This run uses the IHP SG13G2 PDK with a modified .lib file. The gates' delay, capacitance and power values were changed, so the results differ from those of the original IHP SG13G2. The other PDK files (.lef, .gds, wire RC) are unchanged.

$ cat config.mk
export PLATFORM = ihp-sg13g2
export DESIGN_NAME = mac_result_arbiter_flat
export DESIGN_NICKNAME = d
export VERILOG_FILES = /design/src/rtl/mac_arb_pkg.sv /design/src/rtl/mac_result_arbiter_if.sv /design/src/rtl/rr_arbiter.sv /design/src/rtl/mac_result_arbiter.sv /design/src/flat_wrapper.sv
export SDC_FILE = /design/constraint.sdc
export NUM_CORES = 1
export LEC_CHECK = 0
export BUFFER_PORTS_ARGS = -buffer_cell sg13g2_buf_1
export CORE_MARGIN = 20
export CORE_UTILIZATION = 25
export CTS_CLUSTER_SIZE = 8
export DETAILED_ROUTE_END_ITERATION = 7
export GPL_ROUTABILITY_DRIVEN = 1
export HOLD_SLACK_MARGIN = 0.03
export LIB_FILES = /design/modified/sg13g2_stdcell_typ_1p20V_25C.lib
export PLACE_DENSITY = 0.5
export SYNTH_ARGS = -nofsm -noshare
export SYNTH_HDL_FRONTEND = slang
export SYNTH_HIERARCHICAL = 1
export SYNTH_SLANG_ARGS = --single-unit
$ cat constraint.sdc
create_clock -name clock -period 2.2 [get_ports clock]
set_input_delay 0.44 -clock clock [delete_from_list [all_inputs] [get_ports clock]]
set_output_delay 0.44 -clock clock [all_outputs]
set_load 0.01 [all_outputs]
$ cat src/rtl/mac_arb_pkg.sv
// Shared types and sizing helpers for the MAC result arbiter slice.
// Contents:
//   ST_COLLECT / ST_DONE  - arbiter FSM state encodings
//   gnt_src_e             - which requester owns the RAM port this cycle
//   cnt_width()           - width of a counter that can hold 0..count
//   ptr_width()           - width of a round-robin lane pointer
package mac_arb_pkg;

    // Arbiter FSM states
    localparam logic [0:0] ST_COLLECT = 1'b0;
    localparam logic [0:0] ST_DONE    = 1'b1;

    // Owner of the single RAM access slot in the current cycle
    typedef enum logic [1:0] {
        GNT_NONE = 2'd0,
        GNT_LANE = 2'd1,
        GNT_HOST = 2'd2
    } gnt_src_e;

    // Bits needed to count from 0 up to and including count
    function automatic int unsigned cnt_width(input int unsigned count);
        return (count < 1) ? 1 : $clog2(count + 1);
    endfunction

    // Bits needed to index one of lanes requesters (at least 1)
    function automatic int unsigned ptr_width(input int unsigned lanes);
        return (lanes < 2) ? 1 : $clog2(lanes);
    endfunction

endpackage

$ cat src/rtl/mac_result_arbiter_if.sv
// Bundle of all non-clock/reset signals around the MAC result arbiter.
// Groups:
//   lane side : lane_valid, lane_addr, lane_data, lane_ready
//   host side : host_rd_req, host_rd_addr, host_rd_ready, host_rd_valid, host_rd_data
//   RAM side  : ram_we, ram_addr, ram_wdata, ram_rdata
//   status    : write_count, all_done, addr_err
// Modports:
//   slave  - the arbiter's view
//   master - the environment's view (lanes, host, RAM)
interface mac_result_arbiter_if
    import mac_arb_pkg::*;
#(
    parameter int unsigned NUM_LANES    = 4,
    parameter int unsigned ADDR_WIDTH   = 7,
    parameter int unsigned DATA_WIDTH   = 32,
    parameter int unsigned RESULT_COUNT = 64
);

    localparam int unsigned CNT_WIDTH = cnt_width(RESULT_COUNT);

    logic [NUM_LANES-1:0]                 lane_valid;
    logic [NUM_LANES-1:0][ADDR_WIDTH-1:0] lane_addr;
    logic [NUM_LANES-1:0][DATA_WIDTH-1:0] lane_data;
    logic [NUM_LANES-1:0]                 lane_ready;

    logic                  host_rd_req;
    logic [ADDR_WIDTH-1:0] host_rd_addr;
    logic                  host_rd_ready;
    logic                  host_rd_valid;
    logic [DATA_WIDTH-1:0] host_rd_data;

    logic                  ram_we;
    logic [ADDR_WIDTH-1:0] ram_addr;
    logic [DATA_WIDTH-1:0] ram_wdata;
    logic [DATA_WIDTH-1:0] ram_rdata;

    logic [CNT_WIDTH-1:0]  write_count;
    logic                  all_done;
    logic                  addr_err;

    modport slave (
        input  lane_valid, lane_addr, lane_data,
        output lane_ready,
        input  host_rd_req, host_rd_addr,
        output host_rd_ready, host_rd_valid, host_rd_data,
        output ram_we, ram_addr, ram_wdata,
        input  ram_rdata,
        output write_count, all_done, addr_err
    );

    modport master (
        output lane_valid, lane_addr, lane_data,
        input  lane_ready,
        output host_rd_req, host_rd_addr,
        input  host_rd_ready, host_rd_valid, host_rd_data,
        input  ram_we, ram_addr, ram_wdata,
        output ram_rdata,
        input  write_count, all_done, addr_err
    );

endinterface

$ cat src/rtl/rr_arbiter.sv
// Combinational round-robin selector.
// Ports:
//   req_i      - request vector, one bit per lane
//   ptr_i      - lane with highest priority this cycle
//   gnt_o      - one-hot grant of the first requester at or after ptr_i (0 if none)
//   ptr_nxt_o  - pointer to use after this grant: granted+1 wrapped, else ptr_i
module rr_arbiter #(
    parameter int unsigned NUM_LANES = 4,
    parameter int unsigned PTR_WIDTH = 2
) (
    input  logic [NUM_LANES-1:0] req_i,
    input  logic [PTR_WIDTH-1:0] ptr_i,
    output logic [NUM_LANES-1:0] gnt_o,
    output logic [PTR_WIDTH-1:0] ptr_nxt_o
);

    logic                 found_c;
    logic [PTR_WIDTH-1:0] idx_c;

    // Scan lanes starting at the pointer, wrapping modulo NUM_LANES
    always_comb begin
        gnt_o     = '0;
        ptr_nxt_o = ptr_i;
        found_c   = 1'b0;
        idx_c     = '0;
        for (int unsigned k = 0; k < NUM_LANES; k++) begin
            idx_c = PTR_WIDTH'((32'(ptr_i) + k) % NUM_LANES);
            if (!found_c && req_i[idx_c]) begin
                found_c      = 1'b1;
                gnt_o[idx_c] = 1'b1;
                ptr_nxt_o    = PTR_WIDTH'((32'(idx_c) + 1) % NUM_LANES);
            end
        end
    end

endmodule

$ cat src/rtl/mac_result_arbiter.sv
// Shares the single result-RAM port between NUM_LANES MAC lanes and one host
// readout requester. One access is granted per cycle and registered onto the
// RAM port; in-range lane writes are counted and completion is flagged.
// Ports:
//   clock, reset  - system clock, synchronous active-high reset
//   bus (slave)   - lane handshakes, host read handshake, RAM port, status
//                   (write_count, all_done, addr_err)
// Combinational outputs: bus.lane_ready, bus.host_rd_ready (grant) and
// bus.host_rd_data (RAM read data gated by host_rd_valid). Everything else is
// registered.
module mac_result_arbiter
    import mac_arb_pkg::*;
#(
    parameter int unsigned NUM_LANES    = 4,
    parameter int unsigned ADDR_WIDTH   = 7,
    parameter int unsigned DATA_WIDTH   = 32,
    parameter int unsigned RAM_BASE     = 64,
    parameter int unsigned RESULT_COUNT = 64
) (
    input  logic                 clock,
    input  logic                 reset,
    mac_result_arbiter_if.slave  bus
);

    localparam int unsigned CW = cnt_width(RESULT_COUNT);
    localparam int unsigned PW = ptr_width(NUM_LANES);

    // Registered state
    logic [0:0]            state_q,      state_d;
    logic [PW-1:0]         ptr_q,        ptr_d;
    logic                  host_last_q,  host_last_d;
    logic                  ram_we_q,     ram_we_d;
    logic [ADDR_WIDTH-1:0] ram_addr_q,   ram_addr_d;
    logic [DATA_WIDTH-1:0] ram_wdata_q,  ram_wdata_d;
    logic                  rd_pend_q,    rd_pend_d;
    logic                  rd_valid_q,   rd_valid_d;
    logic [CW-1:0]         cnt_q,        cnt_d;
    logic                  done_q,       done_d;
    logic                  err_q,        err_d;

    // Combinational grant path
    gnt_src_e              gnt_src_c;
    logic [NUM_LANES-1:0]  rr_gnt_c;
    logic [PW-1:0]         rr_ptr_nxt_c;
    logic                  lane_any_c;
    logic [ADDR_WIDTH-1:0] sel_addr_c;
    logic [DATA_WIDTH-1:0] sel_data_c;
    logic                  in_range_c;

    rr_arbiter #(
        .NUM_LANES (NUM_LANES),
        .PTR_WIDTH (PW)
    ) u_rr (
        .req_i     (bus.lane_valid),
        .ptr_i     (ptr_q),
        .gnt_o     (rr_gnt_c),
        .ptr_nxt_o (rr_ptr_nxt_c)
    );

    assign lane_any_c = |bus.lane_valid;

    // Host/lane arbitration; a requesting host never loses twice in a row
    always_comb begin
        gnt_src_c = GNT_NONE;
        if (!reset) begin
            if (state_q == ST_DONE) begin
                if (bus.host_rd_req) gnt_src_c = GNT_HOST;
            end else if (bus.host_rd_req && !host_last_q) begin
                gnt_src_c = GNT_HOST;
            end else if (lane_any_c) begin
                gnt_src_c = GNT_LANE;
            end else if (bus.host_rd_req) begin
                gnt_src_c = GNT_HOST;
            end
        end
    end

    // Mux the granted lane's payload (grant is one-hot)
    always_comb begin
        sel_addr_c = '0;
        sel_data_c = '0;
        for (int unsigned i = 0; i < NUM_LANES; i++) begin
            if (rr_gnt_c[i]) begin
                sel_addr_c = bus.lane_addr[i];
                sel_data_c = bus.lane_data[i];
            end
        end
    end

    assign in_range_c = (32'(sel_addr_c) >= RAM_BASE) &&
                        (32'(sel_addr_c) <  RAM_BASE + RESULT_COUNT);

    // Next-state logic for pointer, FSM, RAM command stage, read pipe, status
    always_comb begin
        state_d     = state_q;
        ptr_d       = ptr_q;
        host_last_d = (gnt_src_c == GNT_HOST);
        ram_we_d    = 1'b0;
        ram_addr_d  = ram_addr_q;
        ram_wdata_d = ram_wdata_q;
        rd_pend_d   = (gnt_src_c == GNT_HOST);
        rd_valid_d  = rd_pend_q;
        cnt_d       = cnt_q;
        done_d      = done_q;
        err_d       = err_q;

        case (gnt_src_c)
            GNT_LANE: begin
                ptr_d = rr_ptr_nxt_c;
                if (in_range_c) begin
                    ram_we_d    = 1'b1;
                    ram_addr_d  = sel_addr_c;
                    ram_wdata_d = sel_data_c;
                    if (cnt_q != CW'(RESULT_COUNT)) cnt_d = cnt_q + CW'(1);
                    if (cnt_d == CW'(RESULT_COUNT)) begin
                        state_d = ST_DONE;
                        done_d  = 1'b1;
                    end
                end else begin
                    // Out-of-range results are consumed but never reach the RAM
                    err_d = 1'b1;
                end
            end
            GNT_HOST: begin
                ram_addr_d = bus.host_rd_addr;
            end
            default: ;
        endcase
    end

    // State register
    always_ff @(posedge clock) begin
        if (reset) begin
            state_q     <= ST_COLLECT;
            ptr_q       <= '0;
            host_last_q <= 1'b0;
            ram_we_q    <= 1'b0;
            ram_addr_q  <= '0;
            ram_wdata_q <= '0;
            rd_pend_q   <= 1'b0;
            rd_valid_q  <= 1'b0;
            cnt_q       <= '0;
            done_q      <= 1'b0;
            err_q       <= 1'b0;
        end else begin
            state_q     <= state_d;
            ptr_q       <= ptr_d;
            host_last_q <= host_last_d;
            ram_we_q    <= ram_we_d;
            ram_addr_q  <= ram_addr_d;
            ram_wdata_q <= ram_wdata_d;
            rd_pend_q   <= rd_pend_d;
            rd_valid_q  <= rd_valid_d;
            cnt_q       <= cnt_d;
            done_q      <= done_d;
            err_q       <= err_d;
        end
    end

    assign bus.lane_ready    = (gnt_src_c == GNT_LANE) ? rr_gnt_c : '0;
    assign bus.host_rd_ready = (gnt_src_c == GNT_HOST);
    assign bus.ram_we        = ram_we_q;
    assign bus.ram_addr      = ram_addr_q;
    assign bus.ram_wdata     = ram_wdata_q;
    assign bus.host_rd_valid = rd_valid_q;
    // RAM data arrives in the same cycle as host_rd_valid, so pass it through
    assign bus.host_rd_data  = rd_valid_q ? bus.ram_rdata : '0;
    assign bus.write_count   = cnt_q;
    assign bus.all_done      = done_q;
    assign bus.addr_err      = err_q;

endmodule

$ cat src/flat_wrapper.sv
// flat-port wrapper written by rule: the top's interface ports become plain ports
module mac_result_arbiter_flat import mac_arb_pkg::*;
#(
    parameter int unsigned NUM_LANES    = 4,
    parameter int unsigned ADDR_WIDTH   = 7,
    parameter int unsigned DATA_WIDTH   = 32,
    parameter int unsigned RAM_BASE     = 64,
    parameter int unsigned RESULT_COUNT = 64
)
  (clock, reset, bus_lane_valid, bus_lane_addr, bus_lane_data, bus_lane_ready, bus_host_rd_req, bus_host_rd_addr, bus_host_rd_ready, bus_host_rd_valid, bus_host_rd_data, bus_ram_we, bus_ram_addr, bus_ram_wdata, bus_ram_rdata, bus_write_count, bus_all_done, bus_addr_err);
  mac_result_arbiter_if #(.NUM_LANES(NUM_LANES), .ADDR_WIDTH(ADDR_WIDTH), .DATA_WIDTH(DATA_WIDTH), .RESULT_COUNT(RESULT_COUNT)) bus_i ();
  input  logic clock;
  input  logic reset;
  input wire logic [$bits(bus_i.lane_valid)-1:0] bus_lane_valid;
  input wire logic [$bits(bus_i.lane_addr)-1:0] bus_lane_addr;
  input wire logic [$bits(bus_i.lane_data)-1:0] bus_lane_data;
  output wire logic [$bits(bus_i.lane_ready)-1:0] bus_lane_ready;
  input wire logic [$bits(bus_i.host_rd_req)-1:0] bus_host_rd_req;
  input wire logic [$bits(bus_i.host_rd_addr)-1:0] bus_host_rd_addr;
  output wire logic [$bits(bus_i.host_rd_ready)-1:0] bus_host_rd_ready;
  output wire logic [$bits(bus_i.host_rd_valid)-1:0] bus_host_rd_valid;
  output wire logic [$bits(bus_i.host_rd_data)-1:0] bus_host_rd_data;
  output wire logic [$bits(bus_i.ram_we)-1:0] bus_ram_we;
  output wire logic [$bits(bus_i.ram_addr)-1:0] bus_ram_addr;
  output wire logic [$bits(bus_i.ram_wdata)-1:0] bus_ram_wdata;
  input wire logic [$bits(bus_i.ram_rdata)-1:0] bus_ram_rdata;
  output wire logic [$bits(bus_i.write_count)-1:0] bus_write_count;
  output wire logic [$bits(bus_i.all_done)-1:0] bus_all_done;
  output wire logic [$bits(bus_i.addr_err)-1:0] bus_addr_err;
  assign bus_i.lane_valid = bus_lane_valid;
  assign bus_i.lane_addr = bus_lane_addr;
  assign bus_i.lane_data = bus_lane_data;
  assign bus_lane_ready = bus_i.lane_ready;
  assign bus_i.host_rd_req = bus_host_rd_req;
  assign bus_i.host_rd_addr = bus_host_rd_addr;
  assign bus_host_rd_ready = bus_i.host_rd_ready;
  assign bus_host_rd_valid = bus_i.host_rd_valid;
  assign bus_host_rd_data = bus_i.host_rd_data;
  assign bus_ram_we = bus_i.ram_we;
  assign bus_ram_addr = bus_i.ram_addr;
  assign bus_ram_wdata = bus_i.ram_wdata;
  assign bus_i.ram_rdata = bus_ram_rdata;
  assign bus_write_count = bus_i.write_count;
  assign bus_all_done = bus_i.all_done;
  assign bus_addr_err = bus_i.addr_err;
  mac_result_arbiter #(.NUM_LANES(NUM_LANES), .ADDR_WIDTH(ADDR_WIDTH), .DATA_WIDTH(DATA_WIDTH), .RAM_BASE(RAM_BASE), .RESULT_COUNT(RESULT_COUNT)) u_core (.clock(clock), .reset(reset), .bus(bus_i));
endmodule
$ cat ihp-sg13g2_excerpts/config.mk
# Excerpt of ihp-sg13g2/config.mk
# A value set with ?= is a default, which the design's own settings replace.
export DONT_USE_CELLS += \
sg13g2_lgcp_1 \
sg13g2_sighold \
sg13g2_slgcp_1 \
sg13g2_dfrbp_2
export IO_PLACER_V ?= Metal2
export IO_PLACER_H ?= Metal3
export CORE_MARGIN ?= 17.5
export PLACE_DENSITY ?= 0.65
export MIN_ROUTING_LAYER    ?= Metal2
export MAX_ROUTING_LAYER    ?= Metal5
$ cat ihp-sg13g2_excerpts/tech.lef
# Excerpt of ihp-sg13g2/lef/sg13g2_tech.lef
LAYER Metal2
  TYPE ROUTING ;
  DIRECTION VERTICAL ;
  PITCH 0.48 ;
  WIDTH 0.20 ;
END Metal2
LAYER Metal3
  TYPE ROUTING ;
  DIRECTION HORIZONTAL ;
  PITCH 0.42 ;
  WIDTH 0.20 ;
END Metal3
LAYER Metal4
  TYPE ROUTING ;
  DIRECTION VERTICAL ;
  PITCH 0.48 ;
  WIDTH 0.20 ;
END Metal4
LAYER Metal5
  TYPE ROUTING ;
  DIRECTION HORIZONTAL ;
  PITCH 0.42 ;
  WIDTH 0.20 ;
END Metal5
# Excerpt of ihp-sg13g2/lef/sg13g2_stdcell.lef
SITE CoreSite
  CLASS CORE ;
  SIZE 0.48 BY 3.78 ;
END CoreSite
$ cat ihp-sg13g2_excerpts/setRC.tcl
# Excerpt of ihp-sg13g2/setRC.tcl
# Resistance in kohm and capacitance in pF, per um of wire. Final timing uses extracted values instead.
set_layer_rc -layer Metal2 -resistance 2.53519E-03 -capacitance 1.69121E-04
set_layer_rc -layer Metal3 -resistance 1.54329E-03 -capacitance 1.82832E-04
set_layer_rc -layer Metal4 -resistance 6.31424E-04 -capacitance 1.66454E-04
set_layer_rc -layer Metal5 -resistance 6.84051E-04 -capacitance 8.57431E-05
set_wire_rc -signal -resistance 2.07259E-03 -capacitance 1.73072E-04
set_wire_rc -clock -resistance 2.48603E-03 -capacitance 1.44812E-04
$ cat ihp-sg13g2_excerpts/modified/cells.lib
/* Modified .lib (not the original IHP SG13G2 values) */
/* An excerpt, not the whole library; the values are the modified ones that the flow read. Cells:
   for some kinds of gate, the type with the most total area after synthesis of run 1. It also
   covers part of the worst setup path after layout of run 1. Some of that path's arcs have their
   delay table, with only the index points near the path's slews and loads. Further tables are
   examples, with their first few index points only. Other cells, attributes and tables are omitted.
   */
/* /design/modified/sg13g2_stdcell_typ_1p20V_25C.lib (modified) */
library (sg13g2_stdcell_typ_1p20V_25C) {
  delay_model : table_lookup;
  capacitive_load_unit (1,pf);
  leakage_power_unit : "1pW";
  time_unit : "1ns";
  voltage_unit : "1V";
  nom_voltage : 1.2;
  power_lut_template (POWER_7x7ds1) {
    variable_1 : input_transition_time;
    variable_2 : total_output_net_capacitance;
  }
  lu_table_template (TIMING_DELAY_7x7ds1) {
    variable_1 : input_net_transition;
    variable_2 : total_output_net_capacitance;
  }
  power_lut_template (passive_POWER_7x1ds1) {
    variable_1 : input_transition_time;
  }
  cell (sg13g2_a21oi_1) {
    area : 9.072;
    cell_leakage_power : 191.177;
    pin (Y) {
      direction : "output";
      function : "!((A1*A2)+B1)";
      timing () {
        related_pin : "A1";
        timing_sense : negative_unate;
        timing_type : combinational;
        cell_rise (TIMING_DELAY_7x7ds1) {
          index_1 ("0.0186, 0.0966, 0.174");
          index_2 ("0.001, 0.0234, 0.039");
          values ( \
            "0.0586378, 0.223379, 0.33592", \
            "0.0908097, 0.263952, 0.377024", \
            "0.108421, 0.298065, 0.412575" \
          );
        }
      }
      internal_power () {
        related_pin : "B1";
        rise_power (POWER_7x7ds1) {
          index_1 ("0.0186, 0.0966, 0.174");
          index_2 ("0.001, 0.0234");
          values ( \
            "0.00174178, 0.0020893", \
            "0.00169561, 0.00189601", \
            "0.00181521, 0.00183655" \
          );
        }
      }
    }
    pin (A1) {
      direction : "input";
      capacitance : 0.00289336;
    }
    pin (A2) {
      direction : "input";
      capacitance : 0.00292751;
    }
    pin (B1) {
      direction : "input";
      capacitance : 0.00276316;
    }
  }
  cell (sg13g2_and2_1) {
    area : 9.072;
    cell_leakage_power : 177.517;
    pin (X) {
      direction : "output";
      function : "(A*B)";
      timing () {
        related_pin : "A";
        timing_sense : positive_unate;
        timing_type : combinational;
        cell_rise (TIMING_DELAY_7x7ds1) {
          index_1 ("0.174, 0.3294, 0.6408");
          index_2 ("0.001, 0.0234");
          values ( \
            "0.15071, 0.239646", \
            "0.188327, 0.280938", \
            "0.238486, 0.340248" \
          );
        }
      }
    }
    pin (A) {
      direction : "input";
      capacitance : 0.00177979;
    }
    pin (B) {
      direction : "input";
      capacitance : 0.00177528;
    }
  }
  cell (sg13g2_buf_1) {
    area : 7.2576;
    cell_leakage_power : 143.412;
    pin (X) {
      direction : "output";
      function : "A";
      timing () {
        related_pin : "A";
        timing_sense : positive_unate;
        timing_type : combinational;
        cell_rise (TIMING_DELAY_7x7ds1) {
          index_1 ("0.0186, 0.0966, 0.174, 0.3294, 0.6408");
          index_2 ("0.001, 0.0234, 0.039");
          values ( \
            "0.0601381, 0.139531, 0.192258", \
            "0.100399, 0.180566, 0.233379", \
            "0.125583, 0.206643, 0.259355", \
            "0.160819, 0.245272, 0.297885", \
            "0.208188, 0.3013, 0.353462" \
          );
        }
        cell_fall (TIMING_DELAY_7x7ds1) {
          index_1 ("0.0186, 0.0966");
          index_2 ("0.001, 0.0234, 0.039");
          values ( \
            "0.0637649, 0.130548, 0.172757", \
            "0.103432, 0.171985, 0.214273" \
          );
        }
      }
    }
    pin (A) {
      direction : "input";
      capacitance : 0.00235393;
    }
  }
  cell (sg13g2_dfrbpq_1) {
    area : 48.9888;
    cell_leakage_power : 479.885;
    pin (Q) {
      direction : "output";
      function : "IQ";
      timing () {
        related_pin : "CLK";
        timing_sense : non_unate;
        timing_type : rising_edge;
        cell_rise (TIMING_DELAY_7x7ds1) {
          index_1 ("0.0186, 0.0966");
          index_2 ("0.001, 0.0234, 0.039");
          values ( \
            "0.135991, 0.192754, 0.230439", \
            "0.168678, 0.225941, 0.263727" \
          );
        }
      }
    }
    pin (CLK) {
      direction : "input";
      capacitance : 0.00218805;
      internal_power () {
        rise_power (passive_POWER_7x1ds1) {
          index_1 ("0.0186, 0.0966, 0.174");
          values ( \
            "0.00673855, 0.0065029, 0.00651901" \
          );
        }
      }
    }
    pin (D) {
      direction : "input";
      capacitance : 0.0011215;
    }
    pin (RESET_B) {
      direction : "input";
      capacitance : 0.00401846;
    }
    ff (IQ,IQN) {
      clear : "RESET_B'";
      clocked_on : "CLK";
      next_state : "D";
    }
  }
  cell (sg13g2_inv_1) {
    area : 5.4432;
    cell_leakage_power : 90.7246;
    pin (Y) {
      direction : "output";
      function : "!(A)";
      timing () {
        related_pin : "A";
        timing_sense : negative_unate;
        timing_type : combinational;
        cell_rise (TIMING_DELAY_7x7ds1) {
          index_1 ("0.0186, 0.0966, 0.174");
          index_2 ("0.001, 0.0234");
          values ( \
            "0.0172743, 0.0713134", \
            "0.0334601, 0.106998", \
            "0.0415458, 0.135265" \
          );
        }
      }
    }
    pin (A) {
      direction : "input";
      capacitance : 0.00255203;
    }
  }
  cell (sg13g2_mux2_1) {
    area : 18.144;
    cell_leakage_power : 214.315;
    pin (X) {
      direction : "output";
      function : "(!S*A0)+(S*A1)";
      timing () {
        related_pin : "A0";
        timing_sense : positive_unate;
        timing_type : combinational;
        cell_rise (TIMING_DELAY_7x7ds1) {
          index_1 ("0.0186, 0.0966, 0.174");
          index_2 ("0.001, 0.0234");
          values ( \
            "0.0769849, 0.1458", \
            "0.111591, 0.18073", \
            "0.13514, 0.20515" \
          );
        }
      }
    }
    pin (A0) {
      direction : "input";
      capacitance : 0.00222444;
    }
    pin (A1) {
      direction : "input";
      capacitance : 0.00230769;
    }
    pin (S) {
      direction : "input";
      capacitance : 0.00404025;
    }
  }
  cell (sg13g2_nand3_1) {
    area : 9.072;
    cell_leakage_power : 108.981;
    pin (Y) {
      direction : "output";
      function : "!(A*B*C)";
      timing () {
        related_pin : "A";
        timing_sense : negative_unate;
        timing_type : combinational;
        cell_rise (TIMING_DELAY_7x7ds1) {
          index_1 ("0.0186, 0.0966");
          index_2 ("0.001, 0.0234");
          values ( \
            "0.0256186, 0.0893872", \
            "0.0492942, 0.132368" \
          );
        }
      }
    }
    pin (A) {
      direction : "input";
      capacitance : 0.00270698;
    }
    pin (B) {
      direction : "input";
      capacitance : 0.00282892;
    }
    pin (C) {
      direction : "input";
      capacitance : 0.00280042;
    }
  }
  cell (sg13g2_nor2b_1) {
    area : 9.072;
    cell_leakage_power : 218.833;
    pin (Y) {
      direction : "output";
      function : "!(A+!B_N)";
      timing () {
        related_pin : "B_N";
        timing_sense : positive_unate;
        timing_type : combinational;
        cell_fall (TIMING_DELAY_7x7ds1) {
          index_1 ("0.0186, 0.0966");
          index_2 ("0.001, 0.0234, 0.039");
          values ( \
            "0.059518, 0.114048, 0.149394", \
            "0.093247, 0.14897, 0.184395" \
          );
        }
      }
    }
    pin (A) {
      direction : "input";
      capacitance : 0.00301118;
    }
    pin (B_N) {
      direction : "input";
      capacitance : 0.00233391;
    }
  }
  cell (sg13g2_nor3_1) {
    area : 9.072;
    pin (Y) {
      direction : "output";
      function : "!(A+B+C)";
      timing () {
        related_pin : "C";
        timing_sense : negative_unate;
        timing_type : combinational;
        cell_rise (TIMING_DELAY_7x7ds1) {
          index_1 ("0.0186, 0.0966");
          index_2 ("0.001, 0.0234, 0.039");
          values ( \
            "0.0555197, 0.258462, 0.396442", \
            "0.0807273, 0.288173, 0.426695" \
          );
        }
      }
    }
    pin (A) {
      direction : "input";
      capacitance : 0.00310131;
    }
    pin (B) {
      direction : "input";
      capacitance : 0.00311293;
    }
    pin (C) {
      direction : "input";
      capacitance : 0.00298572;
    }
  }
  cell (sg13g2_o21ai_1) {
    area : 9.072;
    cell_leakage_power : 126.64;
    pin (Y) {
      direction : "output";
      function : "!((A1+A2)*B1)";
      timing () {
        related_pin : "A1";
        timing_sense : negative_unate;
        timing_type : combinational;
        cell_rise (TIMING_DELAY_7x7ds1) {
          index_1 ("0.0186, 0.0966");
          index_2 ("0.001, 0.0234");
          values ( \
            "0.0655047, 0.219154", \
            "0.0934413, 0.250911" \
          );
        }
      }
      internal_power () {
        related_pin : "B1";
        rise_power (POWER_7x7ds1) {
          index_1 ("0.0186, 0.0966");
          index_2 ("0.001, 0.0234");
          values ( \
            "0.00101842, 0.00132726", \
            "0.000926194, 0.00118532" \
          );
        }
      }
    }
    pin (A1) {
      direction : "input";
      capacitance : 0.00296696;
    }
    pin (A2) {
      direction : "input";
      capacitance : 0.00293973;
    }
    pin (B1) {
      direction : "input";
      capacitance : 0.00282447;
    }
  }
  cell (sg13g2_or2_1) {
    area : 9.072;
    pin (X) {
      direction : "output";
      function : "(A+B)";
      timing () {
        related_pin : "A";
        timing_sense : positive_unate;
        timing_type : combinational;
        cell_fall (TIMING_DELAY_7x7ds1) {
          index_1 ("0.0186, 0.0966");
          index_2 ("0.001, 0.0234");
          values ( \
            "0.0936556, 0.15895", \
            "0.123309, 0.189434" \
          );
        }
      }
    }
    pin (A) {
      direction : "input";
      capacitance : 0.0025675;
    }
    pin (B) {
      direction : "input";
      capacitance : 0.002389;
    }
  }
  cell (sg13g2_or3_1) {
    area : 12.7008;
    cell_leakage_power : 164.596;
    pin (X) {
      direction : "output";
      function : "(A+B+C)";
    }
    pin (A) {
      direction : "input";
      capacitance : 0.002698;
    }
    pin (B) {
      direction : "input";
      capacitance : 0.00262874;
    }
    pin (C) {
      direction : "input";
      capacitance : 0.0024992;
    }
  }
  cell (sg13g2_tiehi) {
    area : 7.2576;
    cell_leakage_power : 85.9378;
    pin (L_HI) {
      direction : "output";
      function : "1";
    }
  }
}
# results with the modified .lib
After elaboration in Yosys (flattened, before gate mapping) --
Index checks and enable logic that the tools add are counted.
Storage, ports and cells: bits in registers 53, bits in latches 0, memory bits (writable) 0, memory bits (read-only) 0, input bits 202, output and inout bits 87, word-level logic and storage cells 104, memories kept 0
Cells by class: add/subtract/negate cells 7, multipliers 0, divide/modulo/power cells 0, $lt $le $gt $ge 9, equal/unequal tests 5, shift operators 0, mux-type cells 48, bitwise operators 5, reductions and logical operators 21
Operator list (number):
- 2-to-1 mux 32 bit | 5
- 2-to-1 mux 7 bit | 8
- 2-to-1 mux 4 bit | 5
- 2-to-1 mux 2 bit | 9
- case mux 7 bit (2 select lines) | 1
- less-than comparator 2 x 3 -> 1 bit, second input constant | 4
- 2-to-1 mux 1 bit | 12
- OR 4 bit | 3
- adder 2 x 1 -> 2 bit, second input constant | 4
- binary-select mux 1 bit (select 2 bit) | 4
- demux 1 bit (select 2 bit) | 4
- >= comparator 2 x 1 -> 1 bit, second input constant | 4
- logical AND 1 bit | 8
- AND reduction 2 bit | 4
- adder 7 x 1 -> 7 bit, second input constant | 1
- equality test 7 bit, second input constant | 1
- >= comparator 7 bit, second input constant | 1
- != test 7 bit, second input constant | 1
- adder 2 bit, second input constant | 2
- zero test 1 bit | 4
- nonzero test 4 bit | 1
- OR reduction 4 bit | 1
- AND reduction 3 bit | 1
- equality test 2 x 1 -> 1 bit, second input constant | 1
- 5 further kinds | 6

Depth between registers and ports, before layout --
Gate-level depths: netlist of run 1.
depth in word-level cells 21, depth in mapped cells 14, mapped depth without buffers 9

By module --
Netlist of run 1, hierarchy kept.
Modules (own cells, without submodules):
- mac_result_arbiter | times used 1, cells each 444, area each 6468.1 um2, sequential area each 2596.4 um2
- rr_arbiter | times used 1, cells each 36, area each 344.7 um2, sequential area each 0.0 um2

Least setup slack after synthesis of run 1 --
Ideal clock, no wire load.
path kind in2out, start point in bus_lane_valid[1], end point out bus_lane_ready[3], arrival 1.455 ns, required time 1.760 ns, setup slack 0.305 ns, stages 7, buffers on the path 3, path through or2_1 -> nor2b_1 -> nor3_1 -> buf_2 -> buf_2 -> buf_1 -> and2_1
Between the ends: cells in the longest elaborated chain, start to end 13, elaborated cells on any way between the ends 31, classes of those cells eq/ne: 1; mux: 20; bitwise: 3; reduce/logical: 7
Ends and longest elaborated chain:
- from (decl) | RTL line flat_wrapper.sv:14 | input wire logic [$bits(bus_i.lane_valid)-1:0] bus_lane_valid;
- binary-select mux 1 bit (select 2 bit) | RTL line rr_arbiter.sv:28 | if (!found_c && req_i[idx_c]) begin
- 2-to-1 mux 1 bit (not written as such) | RTL line rr_arbiter.sv:28
- 2-to-1 mux 1 bit | RTL line rr_arbiter.sv:28
- zero test 1 bit | RTL line rr_arbiter.sv:28
- logical AND 1 bit | RTL line rr_arbiter.sv:28
- 2-to-1 mux 1 bit | RTL line rr_arbiter.sv:28
- zero test 1 bit | RTL line rr_arbiter.sv:28
- logical AND 1 bit | RTL line rr_arbiter.sv:28
- 2-to-1 mux 1 bit | RTL line rr_arbiter.sv:28
- zero test 1 bit | RTL line rr_arbiter.sv:28
- logical AND 1 bit | RTL line rr_arbiter.sv:28
- 2-to-1 mux 4 bit * | RTL line rr_arbiter.sv:28
- via u_core.rr_gnt_c[3] | RTL line mac_result_arbiter.sv:43 | logic [NUM_LANES-1:0] rr_gnt_c;
- 2-to-1 mux 4 bit * | RTL line mac_result_arbiter.sv:160 | assign bus.lane_ready = (gnt_src_c == GNT_LANE) ? rr_gnt_c : '0;
- to (decl) | RTL line flat_wrapper.sv:17 | output wire logic [$bits(bus_i.lane_ready)-1:0] bus_lane_ready;
The timed path passes the listed nets; every way through them passes the cells marked *. The select of a mux whose other input is x is not followed.

Worst setup path after layout of run 1 --
Ends and elaborated chain as after synthesis.

The excerpt's cells in the synthesized netlist of run 1 --
Instances and area:
- dfrbpq_1 | number 53, total area 2596.4 um2
- a21oi_1 | number 82, total area 743.9 um2
- o21ai_1 | number 52, total area 471.7 um2
- nor2b_1 | number 38, total area 344.7 um2
- and2_1 | number 36, total area 326.6 um2
- nor3_1 | number 34, total area 308.4 um2
- buf_1 | number 27, total area 196.0 um2
- nand3_1 | number 17, total area 154.2 um2
- or3_1 | number 5, total area 63.5 um2
- inv_1 | number 11, total area 59.9 um2
- mux2_1 | number 1, total area 18.1 um2
- or2_1 | number 1, total area 9.1 um2
- tiehi | number 1, total area 7.3 um2
- types not in the excerpt (20) | number 122, total area 1512.9 um2
- total | number 480, total area 6812.8 um2

Worst setup path after layout of run 1, arc by arc --
Extracted parasitics: loads include the wires, and delays are computed at the effective capacitance, not at the whole load.
Launch: path kind in2out, input arrival 0.4400 ns
Arc by arc:
- buf_1 | pins A->X, edge in and out fall->fall, input wire delay 0.0001 ns, slew at the input 0.0001 ns, fanout 5, load capacitance 0.0210 pF, cell delay 0.1135 ns
- or2_1 | pins A->X, edge in and out fall->fall, input wire delay 0.0003 ns, slew at the input 0.0881 ns, fanout 3, load capacitance 0.0121 pF, cell delay 0.1527 ns
- nor2b_1 | pins B_N->Y, edge in and out fall->fall, input wire delay 0.0001 ns, slew at the input 0.0546 ns, fanout 1, load capacitance 0.0035 pF, cell delay 0.0812 ns
- nor3_1 | pins C->Y, edge in and out fall->rise, input wire delay 0.0000 ns, slew at the input 0.0327 ns, fanout 4, load capacitance 0.0222 pF, cell delay 0.2524 ns
- buf_1 | pins A->X, edge in and out rise->rise, input wire delay 0.0002 ns, slew at the input 0.3063 ns, fanout 8, load capacitance 0.0343 pF, cell delay 0.2759 ns
- and2_1 | pins A->X, edge in and out rise->rise, input wire delay 0.0001 ns, slew at the input 0.1772 ns, fanout 1, load capacitance 0.0027 pF, cell delay 0.1581 ns
- buf_1 | pins A->X, edge in and out rise->rise, input wire delay 0.0000 ns, slew at the input 0.0385 ns, fanout 1, load capacitance 0.0193 pF, cell delay 0.1351 ns
At the end point: arrival 1.6102 ns, required time 1.7600 ns, setup slack 0.1498 ns

# results with the modified .lib
==> results of run 1 <==
-- registers in the layout (all words and copies together) (netlist names) --
name and flops:
u_core/bus.ram_wdata 32, u_core/bus.ram_addr 7, u_core/bus.write_count 7, u_core/ptr_q 2, u_core/bus.addr_err 1, u_core/bus.all_done 1, u_core/bus.host_rd_valid 1, u_core/bus.ram_we 1
u_core/rd_pend_q 1
-- cell families after synthesis --
group | after synthesis | synth area share (%)
AOI/OAI and AO/OA | 179 | 26.9
buffers and inverters | 60 | 9.29
DFF | 53 | 38.1
muxes | 1 | 0.266
other | 1 | 0.107
and+or+nand+nor | 186 | 25.3
-- layer usage --
metal / wire (um) / GRT usage, % / part of all wire, % / vias up
Metal5: 3 / 0 / 0.012 / -
Metal4: 108 / 0 / 0.44 / 2
Metal3: 12400 / 13.5 / 51 / 44
Metal2: 12000 / 17.3 / 49 / 2027
Metal1: - / - / - / 2503
-- through the flow --
step / instances / util, % / hold WS, ps / total power, mW / area [um2]
after floorplan: 532 / - / 239 / 1.26 / 7190
after global routing: 868 / 37.2 / 288 / 2.11 / 9730
after detailed placement: 856 / 36.3 / 256 / 1.51 / 9490
after global placement: 856 / 36.3 / 252 / 1.52 / 9490
final: 868 / 37.2 / 261 / 1.95 / 9730
after CTS: 868 / 37.2 / 266 / 1.99 / 9730
-- where the power goes --
group	total (mW)	internal (mW)	switching (mW)
sequential	0.899	0.865	0.0346
clock	0.454	0.227	0.226
combinational	0.599	0.232	0.367
total	1.95	1.32	0.628
-- critical path, cell delays in order --
cell and delay (ps):
buf_1 110, or2_1 150, nor2b_1 80, nor3_1 250, buf_1 280, and2_1 160, buf_1 140
-- cells in the final DEF (no fill, tap or decap), types with 2 or more instances in the layout --
master	netlist	final
a21o_1	2	2
or3_1	5	5
nand3_1	17	17
inv_1	11	11
a21oi_2	2	2
dfrbpq_1	53	53
nand4_1	6	6
nor2b_1	38	38
nor3_1	34	34
o21ai_1	52	52
tiehi	1	53
buf_2	9	11
a22oi_1	8	8
and2_1	36	36
nor2_1	7	7
a221oi_1	33	33
buf_8	8	17
nand2b_1	11	11
buf_1	27	355
nor4_2	2	2
nand2_1	20	20
a21oi_1	82	82
nand3b_1	4	4
-- layout make-up --
class | instances | area [um2] | share of cell area, %
Timing Repair Buffer | 372 | 2860 | 29.4
Sequential cell | 53 | 2600 | 26.7
Inverter | 12 | 78.0 | 0.802
Tie cell | 53 | 385 | 3.95
Clock buffer | 12 | 234 | 2.41
Multi-Input combinational cell | 366 | 3580 | 36.8
-- worst max path at each step --
stage                      startpoint                       to  slack, ps  cells past startpoint
floorplan           bus_lane_valid[1]        bus_lane_ready[3]        300                      7
global placement    bus_lane_valid[3]  u_core/bus.ram_wdata[9]         40                     11
detailed placement  bus_lane_valid[3]  u_core/bus.ram_wdata[6]         60                     11
CTS                 bus_lane_valid[1]        bus_lane_ready[3]        150                      7
global route        bus_lane_valid[1]        bus_lane_ready[3]         70                      7
finish              bus_lane_valid[1]        bus_lane_ready[3]        150                      7
==> impl_metrics.json, run 1 <==
{
  "root_buffer": "buf_8",
  "yosys_warnings": 5,
  "coreArea_um2": 26100,
  "maxCapViolations": 0,
  "cts.sinks": 53,
  "syn_area_um2": 6810,
  "synth_area_leaders": "dfrbpq_1 38%, a21oi_1 11%, a221oi_1 7.0%",
  "r2r_end": "u_core/bus.ram_wdata[6]",
  "hold_end": "u_core/bus.host_rd_valid",
  "antenna_found_initial": 0,
  "fillers": 1788,
  "antenna_cells": 0,
  "grt_pass1_vias": 4755,
  "synth_top_area_share_pct": 38.1,
  "whs_path_depth": 1,
  "htreeDepth": 3,
  "die_area_um2": 42100,
  "clkLatencyLatePin_ps": 230,
  "status": "completed",
  "worstRegToRegCells": 11,
  "slew_headroom_pct": 87.8,
  "timing.final.ws_setup_ps": 150,
  "die_h_um": 205,
  "cts_tree": "done",
  "peakVddDrop_mv": 2.10,
  "required_ps": 1760,
  "worst_pin_slew_ps": 306,
  "hp-class": "reg2reg",
  "report.final.slew_viol_count": 0,
  "cts_max_path_buffers": 2,
  "totalNegativeSetupSlack_ps": 0,
  "critPathCaptureType": "output pin",
  "drc_errors": 0,
  "avgSynthCellArea_um2": 14.2,
  "synth_commonest_cells": "82 x a21oi_1, 53 x dfrbpq_1, 52 x o21ai_1",
  "wire_per_inst_um": 28.2,
  "io_pins": 289,
  "min_period_ps": 2050,
  "first_pass_iters": 4,
  "synth_top_cell_by_area": "dfrbpq_1",
  "ff2ff_setup_slack_ps": 390,
  "synth_top_flop_cell": "dfrbpq_1",
  "post-place-ws_ps": 60.0,
  "taps": 0,
  "ys_seq_elements": 53,
  "cts_hold_buf": 0,
  "setup_viol": 0,
  "gp_congestion": 0.679,
  "yosysSeqAreaShare_pct": 38.1,
  "hold_viol": 0,
  "grt_overflow": 0,
  "detail-route-antenna-nets": 0,
  "io_buffers": 288,
  "crit_path_max_fanout": 8,
  "cts_buffers": 9,
  "die-width_um": 205,
  "cp_data_arrival_time_ps": 1610,
  "rows": 42,
  "rsz0062_at_grt": "false",
  "yosysMostFrequentCell": "a21oi_1",
  "syn2layout_area_growth_pct": 42.8,
  "r2r-start": "u_core/ptr_q[1]",
  "nets": 1069,
  "synthCells": 480,
  "gr-usage-all-layers_pct": 7.62,
  "drv_fanout": 0,
  "path_class": "in2out",
  "fmax_mhz": 488,
  "min_period_over_period_pct": 93.2,
  "grt_max_degree": 9,
  "via_count": 4576,
  "dp_hpwl_mm": 21.5,
  "clkTransAtPathRegs_ps": 30,
  "startpoint_type": "input port",
  "power.leakage_nw": 1530,
  "drtIter0Drc": 186,
  "grt_pass1_wl_mm": 35.2,
  "drive_gt1_share_pct": 4.15,
  "via_per_inst": 5.27,
  "powerDensity_nw_per_um2": 201,
  "start_util_pct": 26.1,
  "clock_skew_ps": 3.37,
  "post_cts_resized": 0,
  "postCtsSetupBuffers": 0,
  "synth.distinct_cells": 33,
  "drt-total-wl_mm": 24.5,
  "hp-start": "u_core/rd_pend_q"
}
Power figures use the tool's default switching activity.
==> run 2: changes to the inputs <==
- CORE_UTILIZATION: 25 -> 40
- HOLD_SLACK_MARGIN: 0.03 -> 0.08
- PLACE_DENSITY: 0.5 -> 0.74
# results with the modified .lib
==> run 2 against run 1 <==
Design area down 0.69%. Critical path depth is 1 higher. Via count rose by 5.6%. Routed wire length fell by 5.6%. Die area decreased by 31%. Global-route usage grew 2.9 points. Utilization increased by 22 points. Combinational power rose by 2%. Total power is 7.1% lower. Setup slack got worse by 34 ps. Largest power group unchanged.
==> impl_metrics.json, run 2 (synthesized netlist as in run 1, its figures left out) <==
{
  "fmax_mhz": 480,
  "critPathCaptureType": "output pin",
  "drv_fanout": 0,
  "antenna_cells": 0,
  "post-place-ws_ps": -71.1,
  "whs_ps": 274,
  "antenna_found_initial": 0,
  "die-width_um": 171,
  "required_ps": 1760,
  "p_int_mw": 1.21,
  "via_per_inst": 5.60,
  "worst_pin_slew_ps": 271,
  "gr-usage-all-layers_pct": 10.5,
  "hold_viol": 0,
  "grt_max_degree": 9,
  "cts_tree": "done",
  "maxCapViolations": 0,
  "via_count": 4832,
  "nets": 1064,
  "rsz0062_at_grt": "false",
  "cts_buffers": 9,
  "power.leakage_nw": 639,
  "clkTransAtPathRegs_ps": 60,
  "totalNegativeSetupSlack_ps": 0,
  "crit_path_max_fanout": 7,
  "status": "completed",
  "routedLengthmetal2_mm": 12.8,
  "wl_metal3_mm": 9.34,
  "detail-route-antenna-nets": 0,
  "cp_data_arrival_time_ps": 1640,
  "grt_pass1_wl_mm": 34.3,
  "startpoint": "bus_lane_valid[0]",
  "first_pass_iters": 4,
  "die_area_um2": 29100,
  "report.final.slew_viol_count": 0,
  "pwr-share-comb_pct": 33.5,
  "dp.cells": 851,
  "grt_overflow": 0,
  "hp-start": "u_core/rd_pend_q",
  "syn2layout_area_growth_pct": 41.8,
  "powerDensity_nw_per_um2": 188,
  "drive_gt1_share_pct": 4.63,
  "clkLatencyLatePin_ps": 290,
  "coreArea_um2": 16200,
  "p_clk_share_pct": 17.0,
  "timing.final.ws_setup_ps": 116,
  "htreeDepth": 3,
  "clock_skew_ps": 8.78,
  "grt_pass1_vias": 4770,
  "p_sw_share_pct": 33.0,
  "p_seq_share_pct": 49.4,
  "metal4WireLength_um": 937,
  "drc_errors": 0,
  "peakVddDrop_mv": 3.02,
  "largest_reg_flops": 32,
  "startpoint_type": "input port",
  "r2r-start": "u_core/ptr_q[1]",
  "dp_hpwl_mm": 20.5,
  "gp_congestion": 0.582,
  "cts_hold_buf": 0,
  "taps": 0,
  "post_dp_cell_area_um2": 9500,
  "setup_viol": 0,
  "path_class": "in2out",
  "min_period_ps": 2080,
  "rows": 33,
  "die_h_um": 171,
  "io_pins": 289,
  "start_util_pct": 42.0,
  "power_switching_mw": 0.599,
  "root_buffer": "buf_4",
  "wire_per_inst_um": 26.8,
  "hp-class": "reg2reg",
  "final_cell_mix": "347 x buf_1, 82 x a21oi_1, 53 x dfrbpq_1, 53 x tiehi, 52 x o21ai_1",
  "final_common_cell": "buf_1",
  "min_period_over_period_pct": 94.7,
  "fin_cells": 863,
  "slew_headroom_pct": 89.2,
  "cts_max_path_buffers": 2,
  "design_area_um2": 9660,
  "io_buffers": 288,
  "drtIter0Drc": 304,
  "cts.sinks": 53,
  "drt-total-wl_mm": 23.1
}
## run 2: cell types whose count changed in the layout (fill, tap and decap cells not counted), sizes merged
cell and change:
buf -5
## run 2: per-layer routing
metal / vias to the layer above / GRT usage (%) / part of all wire, %
Metal1: 2495 / - / -
Metal2: 2177 / 28.7 / 56
Metal5: - / 0 / 0.013
Metal4: 2 / 0.348 / 4.1
Metal3: 158 / 14.7 / 40
## run 2: worst max-delay path, cell delays in order
cell and delay [ps]:
buf_1 130, inv_1 100, nand2_1 70, a221oi_1 280, buf_1 180, buf_2 180
and2_1 140, buf_1 120
## run 2: through the flow
step / power [mW] / util (%)
4_1_cts: 1.82 / 59.5
3_5_place_dp: 1.51 / 58.5
5_1_grt: 1.94 / 59.5
6_report: 1.81 / 59.5
2_1_floorplan: 1.26 / -
3_3_place_gp: 1.49 / 58.5
## run 2: worst paths after layout
path                          endpoint  slack, ps  cells past startpoint
max                  bus_lane_ready[1]        120                      8
min           u_core/bus.host_rd_valid        270                      1
max reg2reg  u_core/bus.write_count[4]        270                     11
min reg2reg   u_core/bus.host_rd_valid        270                      1
## run 2: cell type report
| class | instances | area (um2) |
|---|---|---|
| multi-input cells | 366 | 3580 |
| inverters | 12 | 78.0 |
| clock buffers | 12 | 152 |
| tie cells | 53 | 385 |
| flip-flops and latches | 53 | 2600 |
| fillers | 950 | 6570 |
| repair buffers | 367 | 2860 |
## run 2: power by group through the flow
stage	clock network, mW	logic (mW)	registers [mW]
6_report	0.309	0.608	0.896
5_1_grt	0.350	0.690	0.901
4_1_cts	0.318	0.605	0.896
3_5_place_dp	0	0.602	0.909
3_3_place_gp	0	0.590	0.904
2_1_floorplan	0	0.345	0.916
## run 2: repair_timing
action | CTS | global route
gates resized for setup | 0 | 2
setup buffers | 0 | 0
endpoints found under the setup margin | 0 | 2
==> run 3: changes to the inputs <==
- CORE_UTILIZATION: 40 -> 29
- PLACE_DENSITY: 0.74 -> 0.56
# results with the modified .lib
==> run 3 against run 2 <==
Setup slack improved by 40 ps. Register-to-register slack got worse by 40 ps. Final cell count increased by 0.12%. Critical endpoint unchanged. Largest power group unchanged.
==> impl_metrics.json, run 3 (synthesized netlist as in run 1, its figures left out) <==
{
  "p_int_mw": 1.33,
  "power.leakage_nw": 1210,
  "wl_metal3_mm": 12.0,
  "drt-total-wl_mm": 24.9,
  "whs_ps": 266,
  "p_seq_share_pct": 45.9,
  "setup_viol": 0,
  "maxCapViolations": 0,
  "dp_hpwl_mm": 22.0,
  "gr-usage-all-layers_pct": 8.74,
  "gp_congestion": 0.625,
  "clkLatencyLatePin_ps": 220,
  "rsz0062_at_grt": "false",
  "grt_pass1_wl_mm": 36.2,
  "p_sw_share_pct": 32.1,
  "routedLengthmetal2_mm": 12.2,
  "detail-route-antenna-nets": 0,
  "via_per_inst": 5.54,
  "root_buffer": "buf_8",
  "power_switching_mw": 0.630,
  "syn2layout_area_growth_pct": 43.4,
  "report.final.slew_viol_count": 0,
  "min_period_over_period_pct": 92.9,
  "required_ps": 1760,
  "cts_max_path_buffers": 2,
  "htreeDepth": 3,
  "cts.sinks": 53,
  "fmax_mhz": 489,
  "hold_viol": 0,
  "final_common_cell": "buf_1",
  "grt_overflow": 0,
  "path_class": "in2out",
  "wire_per_inst_um": 28.9,
  "cp_data_arrival_time_ps": 1600,
  "pwr-share-comb_pct": 31.7,
  "fillers": 1471,
  "use_metal3_pct": 14.4,
  "status": "completed",
  "drive_gt1_share_pct": 4.28,
  "grt_most_used_layer": "Metal2",
  "slew_headroom_pct": 85.9,
  "grt_max_degree": 9,
  "final_cell_mix": "351 x buf_1, 82 x a21oi_1, 53 x dfrbpq_1, 53 x tiehi, 52 x o21ai_1",
  "io_pins": 289,
  "metal4WireLength_um": 714,
  "coreArea_um2": 22500,
  "powerDensity_nw_per_um2": 201,
  "rows": 39,
  "grt_pass1_vias": 5020,
  "worst_pin_slew_ps": 353,
  "taps": 0,
  "die-width_um": 193,
  "largest_reg_flops": 32,
  "clkTransAtPathRegs_ps": 30,
  "clock_skew_ps": 5.59,
  "antenna_cells": 0,
  "peakVddDrop_mv": 2.02,
  "min_period_ps": 2040,
  "postLayoutCoreUtil_pct": 43.4,
  "die_h_um": 193,
  "first_pass_iters": 4,
  "io_buffers": 288,
  "cts_tree": "done",
  "cts_buffers": 9,
  "start_util_pct": 30.3,
  "drtIter0Drc": 285,
  "hp-class": "reg2reg",
  "drc_errors": 0,
  "grt_use_metal4_pct": 0.181,
  "die_area_um2": 37400,
  "drv_fanout": 0,
  "critPathCaptureType": "output pin",
  "via_count": 4784,
  "startpoint_type": "input port",
  "nets": 1065,
  "p_clk_share_pct": 22.4,
  "crit_path_max_fanout": 7,
  "antenna_found_initial": 0,
  "grt_use_metal2_pct": 21.1
}
==> run 3: changes by cell type in the layout (fill, tap and decap cells not counted), sizes merged <==
cell / before / now
buf: 379 / 380
==> run 3: metrics by stage <==
stage                     instance area (um2)  setup WS (ps)  instances  TNS [ps]  power [mW]
after floorplan                          7190            305        532         0        1.26
after global placement                   9510          -40.8        850      -104        1.51
after detailed placement                 9510          -81.3        850      -878        1.52
after CTS                                9750           79.2        862         0        1.98
after global routing                     9770           19.8        864         0        2.10
final                                    9770            156        864         0        1.96
==> run 3: what timing repair did <==
| action | 4_1_cts | 5_1_grt |
|---|---|---|
| setup endpoints to repair | 0 | 7 |
| gates resized for setup | 0 | 1 |
| setup buffers | 0 | 2 |
| hold buffers | 0 | 0 |
==> run 3: path summary, 6_finish.rpt <==
path / endpoint / startpoint / depth (start not counted) / slack (ps)
setup / recovery: bus_lane_ready[1] / bus_lane_valid[0] / 8 / 160
hold / removal: u_core/bus.host_rd_valid / u_core/rd_pend_q / 1 / 270
setup reg to reg: u_core/bus.ram_wdata[29] / u_core/ptr_q[1] / 11 / 230
hold reg to reg: u_core/bus.host_rd_valid / u_core/rd_pend_q / 1 / 270
==> run 3: critical path, cell delays in order <==
cell and delay (ps):
buf_1 120, inv_1 90, nand2_1 70, a221oi_1 230, buf_2 180, buf_1 190
and2_1 160, buf_1 120
==> run 3: power by group through the flow <==
stage	clock, mW	combinational [mW]	sequential [mW]
finish	0.440	0.621	0.899
global route	0.488	0.707	0.906
CTS	0.457	0.619	0.900
detailed placement	0	0.616	0.909
global placement	0	0.606	0.906
floorplan	0	0.345	0.916
==> run 3: final cells by class <==
| cell class | instances | area, um2 | share of cell area (%) |
|---|---|---|---|
| multi-input cells | 366 | 3580 | 36.7 |
| repair buffers | 368 | 2900 | 29.6 |
| flip-flops and latches | 53 | 2600 | 26.6 |
| tie cells | 53 | 385 | 3.94 |
| clock buffers | 12 | 234 | 2.40 |
| inverters | 12 | 78.0 | 0.798 |
==> run 3: per-layer routing <==
layer / up-vias / part of all wire (%)
Metal5: - / 0
Metal2: 2181 / 49
Metal3: 111 / 48
Metal1: 2492 / -
Metal4: 0 / 2.9
